$ cat src/rtl/uart_pkg.sv
// uart_pkg: shared UART FSM state type and default frame constants used by uart_tx, uart_baud_tick and the receiver
package uart_pkg;
  typedef enum logic [1:0] {IDLE, START, DATA, STOP} uart_state_e;
  localparam int DEF_CLKS_PER_BIT = 16;
  localparam int DEF_DATA_BITS = 8;
  localparam int DEF_STOP_BITS = 1;
endpackage

$ cat src/rtl/uart_baud_tick.sv
// uart_baud_tick: bit-period counter; ports clk, rst_n (async active-low), restart (hold count at 0), tick (last cycle of a bit period)
module uart_baud_tick import uart_pkg::*; #(
  parameter int CLKS_PER_BIT = DEF_CLKS_PER_BIT
) (
  input  logic clk,
  input  logic rst_n,
  input  logic restart,
  output logic tick
);
  localparam int W = CLKS_PER_BIT > 1 ? $clog2(CLKS_PER_BIT) : 1;
  logic [W-1:0] cnt;
  assign tick = cnt == W'(CLKS_PER_BIT - 1);
  always_ff @(posedge clk or negedge rst_n)
    if (!rst_n) cnt <= '0;
    else cnt <= restart || tick ? '0 : cnt + 1'b1;
endmodule

$ cat src/rtl/uart_tx.sv
// uart_tx: 8N1-style UART transmitter with one-entry holding buffer; ports clk, rst_n (async active-low), in_data/in_valid/in_ready (byte handshake), tx (registered serial line, idle high), busy (frame in flight or buffer full)
module uart_tx import uart_pkg::*; #(
  parameter int CLKS_PER_BIT = DEF_CLKS_PER_BIT,
  parameter int DATA_BITS    = DEF_DATA_BITS,
  parameter int STOP_BITS    = DEF_STOP_BITS
) (
  input  logic                 clk,
  input  logic                 rst_n,
  input  logic [DATA_BITS-1:0] in_data,
  input  logic                 in_valid,
  output logic                 in_ready,
  output logic                 tx,
  output logic                 busy
);
  localparam int BW = $clog2(DATA_BITS + 1);
  uart_state_e state, state_d;
  logic [DATA_BITS-1:0] buf_q, shift, shift_d;
  logic [BW-1:0] bit_cnt, bit_cnt_d;
  logic tick, buf_full, take, stop_done, load, tx_d;
  assign buf_full = !in_ready;
  assign take = in_valid && in_ready;
  assign busy = state != IDLE || buf_full;
  assign stop_done = state == STOP && tick && bit_cnt == BW'(STOP_BITS - 1);
  assign load = buf_full && (state == IDLE || stop_done);
  uart_baud_tick #(.CLKS_PER_BIT(CLKS_PER_BIT)) u_baud (
    .clk(clk),
    .rst_n(rst_n),
    .restart(state == IDLE),
    .tick(tick)
  );
  always_ff @(posedge clk or negedge rst_n)
    if (!rst_n) begin
      state    <= IDLE;
      shift    <= '0;
      bit_cnt  <= '0;
      buf_q    <= '0;
      in_ready <= 1'b1;
      tx       <= 1'b1;
    end else begin
      state    <= state_d;
      shift    <= shift_d;
      bit_cnt  <= bit_cnt_d;
      in_ready <= load || (in_ready && !in_valid);
      tx       <= tx_d;
      if (take) buf_q <= in_data;
    end
  always_comb
    state_d = load ? START :
              state == START && tick ? DATA :
              state == DATA && tick && bit_cnt == BW'(DATA_BITS - 1) ? STOP :
              stop_done ? IDLE : state;
  // tx is registered from the next-state view so the start bit appears on the load edge itself
  always_comb begin
    shift_d   = load ? buf_q : state == DATA && tick ? shift >> 1 : shift;
    bit_cnt_d = state_d != state ? '0 : tick && state != IDLE ? bit_cnt + 1'b1 : bit_cnt;
    tx_d      = state_d == DATA ? shift_d[0] : state_d != START;
  end
endmodule
$ cat config.mk
export PLATFORM = ihp-sg13g2
export DESIGN_NAME = uart_tx
export DESIGN_NICKNAME = d
export VERILOG_FILES = /design/src/rtl/uart_pkg.sv /design/src/rtl/uart_baud_tick.sv /design/src/rtl/uart_tx.sv
export SDC_FILE = /design/constraint.sdc
export NUM_CORES = 1
export LEC_CHECK = 0
export BUFFER_PORTS_ARGS = -buffer_cell sg13g2_buf_2
export CAP_MARGIN = 20
export CORE_MARGIN = 35
export CORE_UTILIZATION = 55
export DETAILED_ROUTE_END_ITERATION = 10
export PLACE_DENSITY = 0.78
export SYNTH_ARGS = -nofsm -noshare
export SYNTH_HDL_FRONTEND = slang
export SYNTH_HIERARCHICAL = 1
export SYNTH_SLANG_ARGS = --single-unit
$ cat constraint.sdc
create_clock -name clk -period 2.2 [get_ports clk]
set_input_delay 0.11 -clock clk [delete_from_list [all_inputs] [get_ports clk]]
set_output_delay 0.11 -clock clk [all_outputs]
set_load 0.02 [all_outputs]
$ cat ihp-sg13g2_excerpts/config.mk
# From ihp-sg13g2/config.mk (excerpt)
# The design's config.mk overrides what is set with ?=.
export DONT_USE_CELLS += \
sg13g2_lgcp_1 \
sg13g2_sighold \
sg13g2_slgcp_1 \
sg13g2_dfrbp_2
export CORE_MARGIN ?= 17.5
export PLACE_DENSITY ?= 0.65
export MIN_ROUTING_LAYER    ?= Metal2
export MAX_ROUTING_LAYER    ?= Metal5
$ cat ihp-sg13g2_excerpts/tech.lef
# From ihp-sg13g2/lef/sg13g2_tech.lef (excerpt)
LAYER Metal2
  TYPE ROUTING ;
  DIRECTION VERTICAL ;
  PITCH 0.48 ;
  WIDTH 0.20 ;
END Metal2
LAYER Metal3
  TYPE ROUTING ;
  DIRECTION HORIZONTAL ;
  PITCH 0.42 ;
  WIDTH 0.20 ;
END Metal3
LAYER Metal4
  TYPE ROUTING ;
  DIRECTION VERTICAL ;
  PITCH 0.48 ;
  WIDTH 0.20 ;
END Metal4
LAYER Metal5
  TYPE ROUTING ;
  DIRECTION HORIZONTAL ;
  PITCH 0.42 ;
  WIDTH 0.20 ;
END Metal5
# From ihp-sg13g2/lef/sg13g2_stdcell.lef (excerpt)
SITE CoreSite
  CLASS CORE ;
  SIZE 0.48 BY 3.78 ;
END CoreSite
$ cat ihp-sg13g2_excerpts/setRC.tcl
# From ihp-sg13g2/setRC.tcl (excerpt)
# kohm/um and pF/um, for estimates until the routed wires are extracted.
set_layer_rc -layer Metal2 -resistance 2.53519E-03 -capacitance 1.69121E-04
set_layer_rc -layer Metal3 -resistance 1.54329E-03 -capacitance 1.82832E-04
set_layer_rc -layer Metal4 -resistance 6.31424E-04 -capacitance 1.66454E-04
set_layer_rc -layer Metal5 -resistance 6.84051E-04 -capacitance 8.57431E-05
set_wire_rc -signal -resistance 2.07259E-03 -capacitance 1.73072E-04
set_wire_rc -clock -resistance 2.48603E-03 -capacitance 1.44812E-04
$ cat ihp-sg13g2_excerpts/cells.lib
/* Excerpt of the cell library that the flow read, with its values unchanged. Cells: for some kinds
   of gate, the type with the most total area after synthesis (run 1). It also covers part of the
   worst setup path after synthesis (run 1). Delay tables are given for some arcs of that path, cut
   to the rows and columns near its slews and loads. Where several tables fit an arc's edges, the
   slowest sets its delay; tables that set no delay on this path are left out. Everything else is
   left out. */
/* ihp-sg13g2/lib/sg13g2_stdcell_typ_1p20V_25C.lib */
library (sg13g2_stdcell_typ_1p20V_25C) {
  delay_model : table_lookup;
  capacitive_load_unit (1,pf);
  leakage_power_unit : "1pW";
  time_unit : "1ns";
  voltage_unit : "1V";
  nom_temperature : 25;
  nom_voltage : 1.2;
  operating_conditions (sg13g2_stdcell_typ_1p20V_25C) {
    process : 1;
    temperature : 25;
    voltage : 1.2;
  }
  lu_table_template (TIMING_DELAY_7x7ds1) {
    variable_1 : input_net_transition;
    variable_2 : total_output_net_capacitance;
  }
  cell (sg13g2_buf_2) {
    area : 9.072;
    pin (X) {
      direction : "output";
      function : "A";
      timing () {
        related_pin : "A";
        timing_sense : positive_unate;
        timing_type : combinational;
        cell_rise (TIMING_DELAY_7x7ds1) {
          index_1 ("0.0186, 0.0966");
          index_2 ("0.001, 0.0468, 0.078");
          values ( \
            "0.0560683, 0.126202, 0.169967", \
            "0.0935084, 0.164723, 0.20844" \
          );
        }
      }
    }
    pin (A) {
      direction : "input";
      capacitance : 0.00261926;
    }
  }
  cell (sg13g2_dfrbpq_1) {
    area : 48.9888;
    cell_leakage_power : 510.516;
    pin (Q) {
      direction : "output";
      function : "IQ";
      timing () {
        related_pin : "CLK";
        timing_sense : non_unate;
        timing_type : rising_edge;
        cell_rise (TIMING_DELAY_7x7ds1) {
          index_1 ("0.0186, 0.0966");
          index_2 ("0.001, 0.0234");
          values ( \
            "0.156312, 0.221556", \
            "0.193883, 0.259702" \
          );
        }
      }
    }
    pin (CLK) {
      direction : "input";
      capacitance : 0.00276968;
    }
    pin (D) {
      direction : "input";
      capacitance : 0.00141962;
    }
    pin (RESET_B) {
      direction : "input";
      capacitance : 0.00508666;
    }
    ff (IQ,IQN) {
      clear : "RESET_B'";
      clocked_on : "CLK";
      next_state : "D";
    }
  }
  cell (sg13g2_mux2_1) {
    area : 18.144;
    pin (X) {
      direction : "output";
      function : "(!S*A0)+(S*A1)";
      timing () {
        related_pin : "S";
        timing_sense : negative_unate;
        timing_type : combinational;
        when : "(A0 * !A1)";
        cell_fall (TIMING_DELAY_7x7ds1) {
          index_1 ("0.0966, 0.174, 0.3294");
          index_2 ("0.001, 0.0234");
          values ( \
            "0.171992, 0.237997", \
            "0.193266, 0.259153", \
            "0.223782, 0.289763" \
          );
        }
      }
    }
    pin (A0) {
      direction : "input";
      capacitance : 0.00278055;
    }
    pin (A1) {
      direction : "input";
      capacitance : 0.00288461;
    }
    pin (S) {
      direction : "input";
      capacitance : 0.00505031;
    }
  }
  cell (sg13g2_nand2_1) {
    area : 7.2576;
    cell_leakage_power : 81.2456;
    pin (Y) {
      direction : "output";
      function : "!(A*B)";
    }
    pin (A) {
      direction : "input";
      capacitance : 0.00288593;
    }
    pin (B) {
      direction : "input";
      capacitance : 0.00297812;
    }
  }
  cell (sg13g2_nor2_1) {
    area : 7.2576;
    pin (Y) {
      direction : "output";
      function : "!(A+B)";
      timing () {
        related_pin : "B";
        timing_sense : negative_unate;
        timing_type : combinational;
        cell_rise (TIMING_DELAY_7x7ds1) {
          index_1 ("0.0186, 0.0966");
          index_2 ("0.001, 0.0234");
          values ( \
            "0.0354437, 0.167884", \
            "0.0583183, 0.203188" \
          );
        }
      }
    }
    pin (A) {
      direction : "input";
      capacitance : 0.00304068;
    }
    pin (B) {
      direction : "input";
      capacitance : 0.00291906;
    }
  }
  cell (sg13g2_o21ai_1) {
    area : 9.072;
    cell_leakage_power : 126.64;
    pin (Y) {
      direction : "output";
      function : "!((A1+A2)*B1)";
    }
    pin (A1) {
      direction : "input";
      capacitance : 0.00337155;
    }
    pin (A2) {
      direction : "input";
      capacitance : 0.0033406;
    }
    pin (B1) {
      direction : "input";
      capacitance : 0.00320963;
    }
  }
}
**Use of the excerpt's cells after synthesis (run 1)**

Cells by type:

| cell type | count | total area (um^2) |
|---|---|---|
| dfrbpq_1 | 28 | 1371.7 |
| o21ai_1 | 19 | 172.4 |
| nand2_1 | 16 | 116.1 |
| nor2_1 | 13 | 94.3 |
| mux2_1 | 5 | 90.7 |
| buf_2 | 1 | 9.1 |
| types not in the excerpt (17) | 55 | 540.3 |
| all cells | 137 | 2394.6 |

**Cell delays on the worst setup path before layout (run 1)**

OpenSTA, ideal clock, no wires.

- Path kind: register -> register
- Clock arrival at the launching flip-flop: 0.0000 ns

Arcs:

| cell type | pins | edge in and out | input slew (ns) | fanout | load (pF) | cell delay (ns) |
|---|---|---|---|---|---|---|
| dfrbpq_1 | CLK to Q | rise to rise | 0.0000 | 4 | 0.0143 | 0.1860 |
| nand3_1 | C to Y | rise to fall | 0.0682 | 2 | 0.0079 | 0.1164 |
| nor2_1 | B to Y | fall to rise | 0.0924 | 2 | 0.0052 | 0.0841 |
| buf_2 | A to X | rise to rise | 0.0743 | 10 | 0.0297 | 0.1272 |
| nand2_1 | B to Y | rise to fall | 0.0719 | 5 | 0.0166 | 0.1225 |
| nor2_2 | B to Y | fall to rise | 0.1073 | 8 | 0.0270 | 0.1480 |
| mux2_1 | S to X | rise to fall | 0.1360 | 1 | 0.0028 | 0.1882 |
| mux2_1 | A1 to X | fall to fall | 0.0352 | 1 | 0.0014 | 0.1052 |

- Arrival time: 1.0775 ns
- Data required time: 2.0782 ns
- Slack: 1.0007 ns

==> results of run 1 <==
==> kinds of logic after synthesis <==
logic type / count (synthesis) / synth area share (%)
AO/OA/AOI/OAI: 40 / 16.4
XOR/XNOR: 3 / 1.82
buffers and inverters: 15 / 4.55
flip-flops: 28 / 57.3
multiplexers: 5 / 3.79
AND/OR/NAND/NOR: 46 / 16.1
==> power breakdown <==
group,switching (mW),internal (mW)
sequential,0.0979,0.998
combinational,0.202,0.163
clock,0.0946,0.0458
total,0.394,1.21
==> worst max path at each step <==
stage / slack (ps) / depth (start not counted) / endpoint / from
after floorplan: 1000 / 7 / shift[0] / u_baud/cnt[0]
after global placement: 910 / 7 / shift[7] / u_baud/cnt[0]
after detailed placement: 840 / 7 / shift[7] / u_baud/cnt[0]
after CTS: 800 / 7 / shift[7] / u_baud/cnt[0]
after global routing: 670 / 7 / shift[7] / u_baud/cnt[0]
final: 800 / 7 / shift[7] / u_baud/cnt[0]
==> sequential cells by signal, indices dropped and copies added, names as in the netlist <==
| name | flops |
|---|---|
| in_ready | 1 |
| tx | 1 |
| state | 2 |
| shift | 8 |
| buf_q | 8 |
| bit_cnt | 4 |
| u_baud/cnt | 4 |
==> metrics by stage <==
step	worst slack, ps	power [mW]	area (um^2)	hold slack, ps
3_3_place_gp	907	1.45	2520	270
5_1_grt	673	1.68	2570	39.7
3_5_place_dp	838	1.48	2520	274
2_1_floorplan	1000	1.37	2400	206
6_report	802	1.60	2570	61.9
4_1_cts	802	1.61	2570	48.2
==> routing by layer <==
layer | part of all wire, % | wire, um | global-route usage (%) | vias up
Metal1 | - | - | - | 538
Metal5 | 0.27 | 10 | 0 | -
Metal4 | 3.8 | 139 | 0 | 3
Metal3 | 40 | 1450 | 4.44 | 23
Metal2 | 56 | 2060 | 7.29 | 434
==> area by class of cell <==
| cell class | instances | area, um^2 |
|---|---|---|
| clock buffers | 5 | 45.4 |
| fillers | 204 | 1410 |
| inverters | 10 | 54.4 |
| multi-input cells | 94 | 914 |
| flip-flops and latches | 28 | 1370 |
| repair buffers | 22 | 183 |
==> placed cells by master, fill, tap and decap left out <==
master    count
a21oi_1       8
nand2b_2      1
nand3_1       3
buf_1         9
a21o_1        2
inv_1        10
buf_2        18
nand2_1      16
xor2_1        1
xnor2_1       2
and4_2        1
nor2b_1       5
a22oi_1      10
nor3_2        1
nand2b_1      3
nor2_2        1
nor2_1       13
o21ai_1      19
a21oi_2       1
mux2_1        5
nor3_1        2
dfrbpq_1     28
==> worst reg2reg max path, delay by kind of cell, from the launching register on <==
kind / cells / stage delay, ps
multiplexers: 1 / 160
AND/OR/NAND/NOR: 4 / 650
AO/OA/AOI/OAI: 1 / 80
flip-flops: 1 / 230
buffers and inverters: 1 / 160
==> impl_results.md, run 1 <==
- Post-cts resize count: 0
- Die footprint: 18500 um^2
- Pleak: 100 nW
- DRC: 0
- Postcts setup bufs: 0
- CP max-delay cell: and4_2
- Initial Util: 60.2%
- Die span in y: 136 um
- Total track usage: 2.86%
- Cts hold-fix bufs: 0
- Critical-path cell list: nand3_1 > nor2_1 > and4_2 > a21oi_2 > nand2b_2 > buf_1 > mux2_1
- Final hold viol count: 0
- Gpl congestion: 0.484
- RSZ-0062 raised after global routing: no
- Netlist cell types: 23
- Final ANT Viol Nets: 0
- Die W: 136 um
- First-pass GRT wire length: 5850 um
- Status: completed
- Largest net degree at the start of global routing: 9
- Syn avg cell area: 17.5 um^2
- Area leader, netlist: dfrbpq_1
- Critical Setup Path Class: reg -> reg
- Worst Path Buf+Inv: 1
- Layout cell share with drive strength beyond 1: 14.5%
- Top cells by area, synth: dfrbpq_1 (57%), o21ai_1 (7.2%), nand2_1 (4.8%)
- GR Overflow Total: 0
- Ys Warns: 4
- Post-synthesis register bit count: 28
- Fin crit share: 63.5%
- ANT cells: 0
- Measured slew at the worst slew-check pin: 293 ps
- Area Growth Syn to Fin: 7.27%
- Vias in the first global route: 991
- Max-fanout violation count: 0
- Final setup TNS: 0 ps
- FF-to-FF setup slack: 800 ps
- Io pins: 14
- WL final: 3650 um
- I/O Buffers: 13
- Tap Count: 0
- Min-Delay Path Depth: 3
- Hold Crit Class: in -> reg
- Root Driver: buf_2
- Worst Setup End Kind: flip-flop
- Synth cell count leaders: dfrbpq_1 (28), o21ai_1 (19), nand2_1 (16)
- Drt via density: 6.28
- CP required: 2290 ps
- Clock slew at reported path FFs: 70 ps
- Layout Cells excl Fill: 159
- Layout Utilization: 64.6%
- # rows: 16
- Num CTS Buffers: 5
- Max-cap viol count: 0
- CTS Buffer Depth: 2
- Crit path max fanout: 8
- Final Setup Violations: 0
- Final setup skew: 2.37 ps
- Hold Crit Endpoint: buf_q[2]
- Antenna violations before repair: 0
- Maximum clock rate: 0.715 GHz
- CP arrival: 1490 ps
- CTS tree: built
- Cell with the most instances after synthesis: dfrbpq_1
- Post-layout min period: 1400 ps
- Relative slew slack: 88.3%
- Post-synthesis net count: 148
- Placeable core region: 3980 um^2
- Nets: 172
- Cell family with most CP delay: simple AND/OR/NAND/NOR gates
- Worst reg2reg path depth: 7
- Synthesized instance count: 137
- Clock Latency Late Sink: 200 ps
- DR pass1 iterations: 4
- Worst r2r src: u_baud/cnt[0]
- Top_reg_cell synth: dfrbpq_1
- Register area share after synthesis: 57.3%
- DR iter-0 viols: 41
- # clock sinks: 28
- Post-DP HPWL: 2900 um
- H-tree lvl count: 2
- Syn Std Cell Area: 2400 um^2
- Via count: 998
- Crit-path max cell delay: 240 ps
- Post-DR wirelength/cell: 23.0 um
- Worst ir drop on vdd: 3510 uV
- Cells after DPL: 154
- RR Endpoint: shift[7]
- Startpoint type of the worst setup path: flip-flop
- Area share of the largest cell type after synthesis: 57.3%
- Power Dens Cells: 623 nW/um^2
- Max Slew Vio Count: 0
- Hold path start: in_data[2]
Note: power is estimated with default switching activity, not from simulation.
==> run 2: changes to the inputs <==
==> constraint.sdc (replaced) <==
create_clock -name clk -period 1.3 [get_ports clk]
set_input_delay 0.065 -clock clk [delete_from_list [all_inputs] [get_ports clk]]
set_output_delay 0.065 -clock clk [all_outputs]
set_load 0.02 [all_outputs]
==> impl_results.md, run 2 (same netlist as run 1, synthesis figures left out) <==
- Die footprint: 18500 um^2
- Placed inst area: 2580 um^2
- Final hold viol count: 0
- CP max-delay cell: and4_2
- Crit path depth: 6
- Post-DP HPWL: 3200 um
- Antenna violations before repair: 0
- Most frequent cells in the layout: dfrbpq_1 (27), o21ai_1 (19), buf_2 (19)
- Commonest non-fill, non-tap cell in the layout: dfrbpq_1
- Num CTS Buffers: 5
- WL final: 4130 um
- Startpoint type of the worst setup path: flip-flop
- Io pins: 14
- Total track usage: 3.16%
- Worst reg2reg path depth: 6
- Pleak: 96.3 nW
- Status: completed
- # clock sinks: 28
- Post-DR wirelength/cell: 24.3 um
- Clock slew at reported path FFs: 70 ps
- Tap Count: 0
- Drt via density: 6.22
- CTS Buffer Depth: 2
- DR pass1 iterations: 4
- Max Slew Vio Count: 0
- DRC: 0
- Nets: 183
- Clock Latency Late Sink: 200 ps
- Largest net degree at the start of global routing: 9
- Layout cell share with drive strength beyond 1: 15.9%
- Cell family with most CP delay: simple AND/OR/NAND/NOR gates
- Worst ir drop on vdd: 6220 uV
- Layout Cells excl Fill: 170
- WHS: 20.4 ps
- Maximum clock rate: 0.821 GHz
- Top flop regs: buf_q (8), shift (8)
- H-tree lvl count: 2
- Measured slew at the worst slew-check pin: 267 ps
- Gpl congestion: 0.483
- Min-Delay Path Depth: 3
- Final Setup Violations: 0
- Die span in y: 136 um
- I/O Buffers: 13
- Max-fanout violation count: 0
- Power Dens Cells: 1040 nW/um^2
- Via count: 1057
- DR iter-0 viols: 93
- Worst Setup End Kind: flip-flop
- First-pass GRT wire length: 6530 um
- CP arrival: 1310 ps
- Max-cap viol count: 0
- Cells after DPL: 161
- Die W: 136 um
- Crit-path max cell delay: 250 ps
- Area Growth Syn to Fin: 11.6%
- CP required: 1390 ps
- Initial Util: 60.2%
- FF-to-FF setup slack: 80 ps
- Hold Crit Class: in -> reg
- GR Overflow Total: 0
- Post-layout min period: 1220 ps
- Worst Path Buf+Inv: 1
- Final ANT Viol Nets: 0
- Layout Utilization: 67.2%
- Critical-path cell list: nor3_2 > and4_2 > a21oi_2 > nand2b_2 > buf_4 > mux2_1
- CTS tree: built
- # rows: 16
- Fin crit share: 93.6%
- Relative slew slack: 89.3%
- Final setup skew: 1.68 ps
- Placeable core region: 3980 um^2
- Post-route design area: 2670 um^2
- Crit path max fanout: 5
- Vias in the first global route: 1020
- Critical Setup Path Class: reg -> reg
- Final setup TNS: 0 ps
- ANT cells: 0
- Root Driver: buf_2
==> run 2: changes by cell type in the layout (fill, tap and decap cells not counted), sizes merged <==
cell | before | now
buf | 27 | 37
dlygate4sd3 | 0 | 1
==> run 2: worst min-delay path: stages <==
cell,delay (ps)
buf_2,60
nand2_1,30
o21ai_1,40
==> run 2: worst paths after layout <==
path                               start             to
max in group asynchronous          rst_n       shift[5]
min reg2reg                u_baud/cnt[0]  u_baud/cnt[0]
min                           in_data[5]       buf_q[5]
max                           bit_cnt[2]       shift[0]
max reg2reg                   bit_cnt[2]       shift[0]
min in group asynchronous          rst_n       buf_q[0]
==> run 2: final cells by class <==
cell class              instances  area [um^2]
clock buffers                   5         45.4
fillers                       192         1300
repair buffers                 33          281
flip-flops and latches         28         1370
inverters                      10         54.4
multi-input cells              94          918
==> run 2: report_power, final <==
group,total [mW],internal (mW),switching (mW)
clock network,0.241,0.0776,0.163
logic,0.667,0.297,0.370
registers,1.86,1.69,0.172
total,2.77,2.07,0.705
==> run 2: metal layers <==
metal	track usage (%)	vias to the layer above	wire length, um
Metal1	-	556	-
Metal3	4.38	25	1550
Metal2	8.72	476	2450
Metal5	0	-	0
Metal4	0	0	135
==> run 2: metrics by stage <==
stage,power [mW],worst slack [ps]
after floorplan,2.31,101
after global routing,2.91,-2.87
after CTS,2.76,11.9
final,2.77,82.6
after global placement,2.48,74.6
after detailed placement,2.53,-8.06
==> run 2: repair_timing <==
item,4_1_cts,5_1_grt
endpoints found under the setup margin,7,12
pin swaps,0,1
resized for setup,1,2
setup buffers,0,3
hold buffers,0,1
hold endpoints to repair,0,1
==> run 3: changes to the inputs <==
--- a/config.mk
+++ b/config.mk
@@ -6,9 +6,9 @@
 export NUM_CORES = 1
 export LEC_CHECK = 0
 export BUFFER_PORTS_ARGS = -buffer_cell sg13g2_buf_2
-export CAP_MARGIN = 20
 export CORE_MARGIN = 35
 export CORE_UTILIZATION = 55
+export CTS_BUF_LIST = sg13g2_buf_4
 export DETAILED_ROUTE_END_ITERATION = 10
 export PLACE_DENSITY = 0.78
 export SYNTH_ARGS = -nofsm -noshare
==> constraint.sdc (replaced) <==
create_clock -name clk -period 1.5 [get_ports clk]
set_input_delay 0.075 -clock clk [delete_from_list [all_inputs] [get_ports clk]]
set_output_delay 0.075 -clock clk [all_outputs]
set_load 0.02 [all_outputs]
==> impl_results.md, run 3 (same netlist as run 1, synthesis figures left out) <==
- Via count: 1004
- I/O Buffers: 13
- Post-DR wirelength/cell: 23.4 um
- Worst setup margin: 154 ps
- Measured slew at the worst slew-check pin: 315 ps
- # clock sinks: 28
- Tap Count: 0
- Clock slew at reported path FFs: 50 ps
- Worst r2r src: u_baud/cnt[0]
- Worst Path Buf+Inv: 1
- Cell family with most CP delay: simple AND/OR/NAND/NOR gates
- Hold Crit Class: in -> reg
- Routed Metal4 length: 42 um
- Top flop regs: buf_q (8), shift (8)
- Antenna violations before repair: 0
- Layout cell share with drive strength beyond 1: 15.5%
- Io pins: 14
- Min-Delay Path Depth: 3
- Max-fanout violation count: 0
- Worst Setup End Kind: flip-flop
- DR pass1 iterations: 4
- Die W: 136 um
- Worst ir drop on vdd: 9530 uV
- Fillers: 212
- Post-cts resize count: 0
- Startpoint type of the worst setup path: flip-flop
- Final setup skew: 3.14 ps
- Placeable core region: 3980 um^2
- Metal3 Routed Length: 1570 um
- Final hold viol count: 0
- RR Endpoint: shift[0]
- Num CTS Buffers: 5
- Relative slew slack: 87.5%
- Most frequent cells in the layout: dfrbpq_1 (28), o21ai_1 (19), nand2_1 (16)
- Vias in the first global route: 1004
- Nets: 174
- FF-to-FF setup slack: 150 ps
- Post-route design area: 2620 um^2
- Maximum clock rate: 0.743 GHz
- Max Slew Vio Count: 0
- Fin crit share: 89.7%
- Area Growth Syn to Fin: 9.24%
- Drt via density: 6.24
- Die footprint: 18500 um^2
- Worst reg2reg path depth: 7
- Power Dens Cells: 929 nW/um^2
- Largest net degree at the start of global routing: 9
- Final ANT Viol Nets: 0
- DR iter-0 viols: 57
- Final Setup Violations: 0
- CP max-delay cell: and4_2
- ANT cells: 0
- Critical-path cell list: nand3_1 > nor2_2 > and4_2 > a21oi_2 > nand2b_2 > buf_1 > mux2_1
- Die span in y: 136 um
- CP arrival: 1430 ps
- RSZ-0062 raised after global routing: no
- Routed length on Metal2: 2150 um
- Hold Crit Endpoint: buf_q[6]
- Crit path max fanout: 8
- Status: completed
- GR Overflow Total: 0
- Hold path start: in_data[6]
- WL final: 3760 um
- Cells after DPL: 156
- Post-layout min period: 1350 ps
- DRC: 0
- Total track usage: 2.98%
- Max-cap viol count: 0
- H-tree lvl count: 2
- Clock Latency Late Sink: 200 ps
- CP required: 1580 ps
- Gpl congestion: 0.483
- First-pass GRT wire length: 6120 um
- Commonest non-fill, non-tap cell in the layout: dfrbpq_1
- Final setup TNS: 0 ps
- # rows: 16
- Root Driver: buf_4
- Crit-path max cell delay: 240 ps
- Critical Setup Path Class: reg -> reg
- Power, Total: 2.43 mW
- Pleak: 96.0 nW
- CTS Buffer Depth: 2
- Cts hold-fix bufs: 0
- CTS tree: built
- Post-DP HPWL: 2880 um
- Initial Util: 60.2%
- Dpl ws: 125 ps
- Postcts setup bufs: 0
- Layout Cells excl Fill: 161
- Placed inst area: 2540 um^2
-- run 3: changes by cell type in the layout (fill, tap and decap cells not counted), sizes merged --
cell         delta
buf             -8
dlygate4sd3     -1
-- run 3: power breakdown --
part	internal (mW)	switching, mW	total [mW]
logic	0.243	0.294	0.537
registers	1.47	0.150	1.62
clock network	0.123	0.148	0.271
-- run 3: worst max-delay path by stage --
stage	startpoint	end	slack, ps	cells past startpoint
2_1_floorplan	u_baud/cnt[0]	shift[0]	300	7
3_3_place_gp	u_baud/cnt[0]	shift[0]	190	7
3_5_place_dp	u_baud/cnt[0]	shift[0]	130	7
4_1_cts	u_baud/cnt[0]	shift[0]	100	7
5_1_grt	u_baud/cnt[0]	shift[0]	20	7
6_report	u_baud/cnt[0]	shift[0]	150	7
-- run 3: metrics by stage --
| step | utilization, % | hold slack, ps |
|---|---|---|
| finish | 65.8 | 37.0 |
| global route | 65.8 | 35.1 |
| CTS | 65.7 | 29.8 |
| detailed placement | 63.9 | 242 |
| global placement | 63.9 | 237 |
| floorplan | - | 171 |
-- run 3: area by class of cell --
cell class	count	area (um^2)	share of cell area, %
clock buffer	5	72.6	2.77
inverter	10	54.4	2.08
multi-input combinational	94	918	35.1
sequential	28	1370	52.4
timing repair buffer	24	200	7.63
-- run 3: worst register-to-register path: stages, from the launching register on --
cell and delay [ps]:
dfrbpq_1 220, nand3_1 150, nor2_2 120, and4_2 240, a21oi_2 80, nand2b_2 110, buf_1 160, mux2_1 160
-- run 3: per-layer routing --
| metal | vias to the layer above | track usage (%) | share of wire [%] |
|---|---|---|---|
| Metal1 | 537 | - | - |
| Metal2 | 457 | 7.66 | 57 |
| Metal3 | 10 | 4.57 | 42 |
| Metal4 | 0 | 0 | 1.1 |
| Metal5 | - | 0 | 0 |
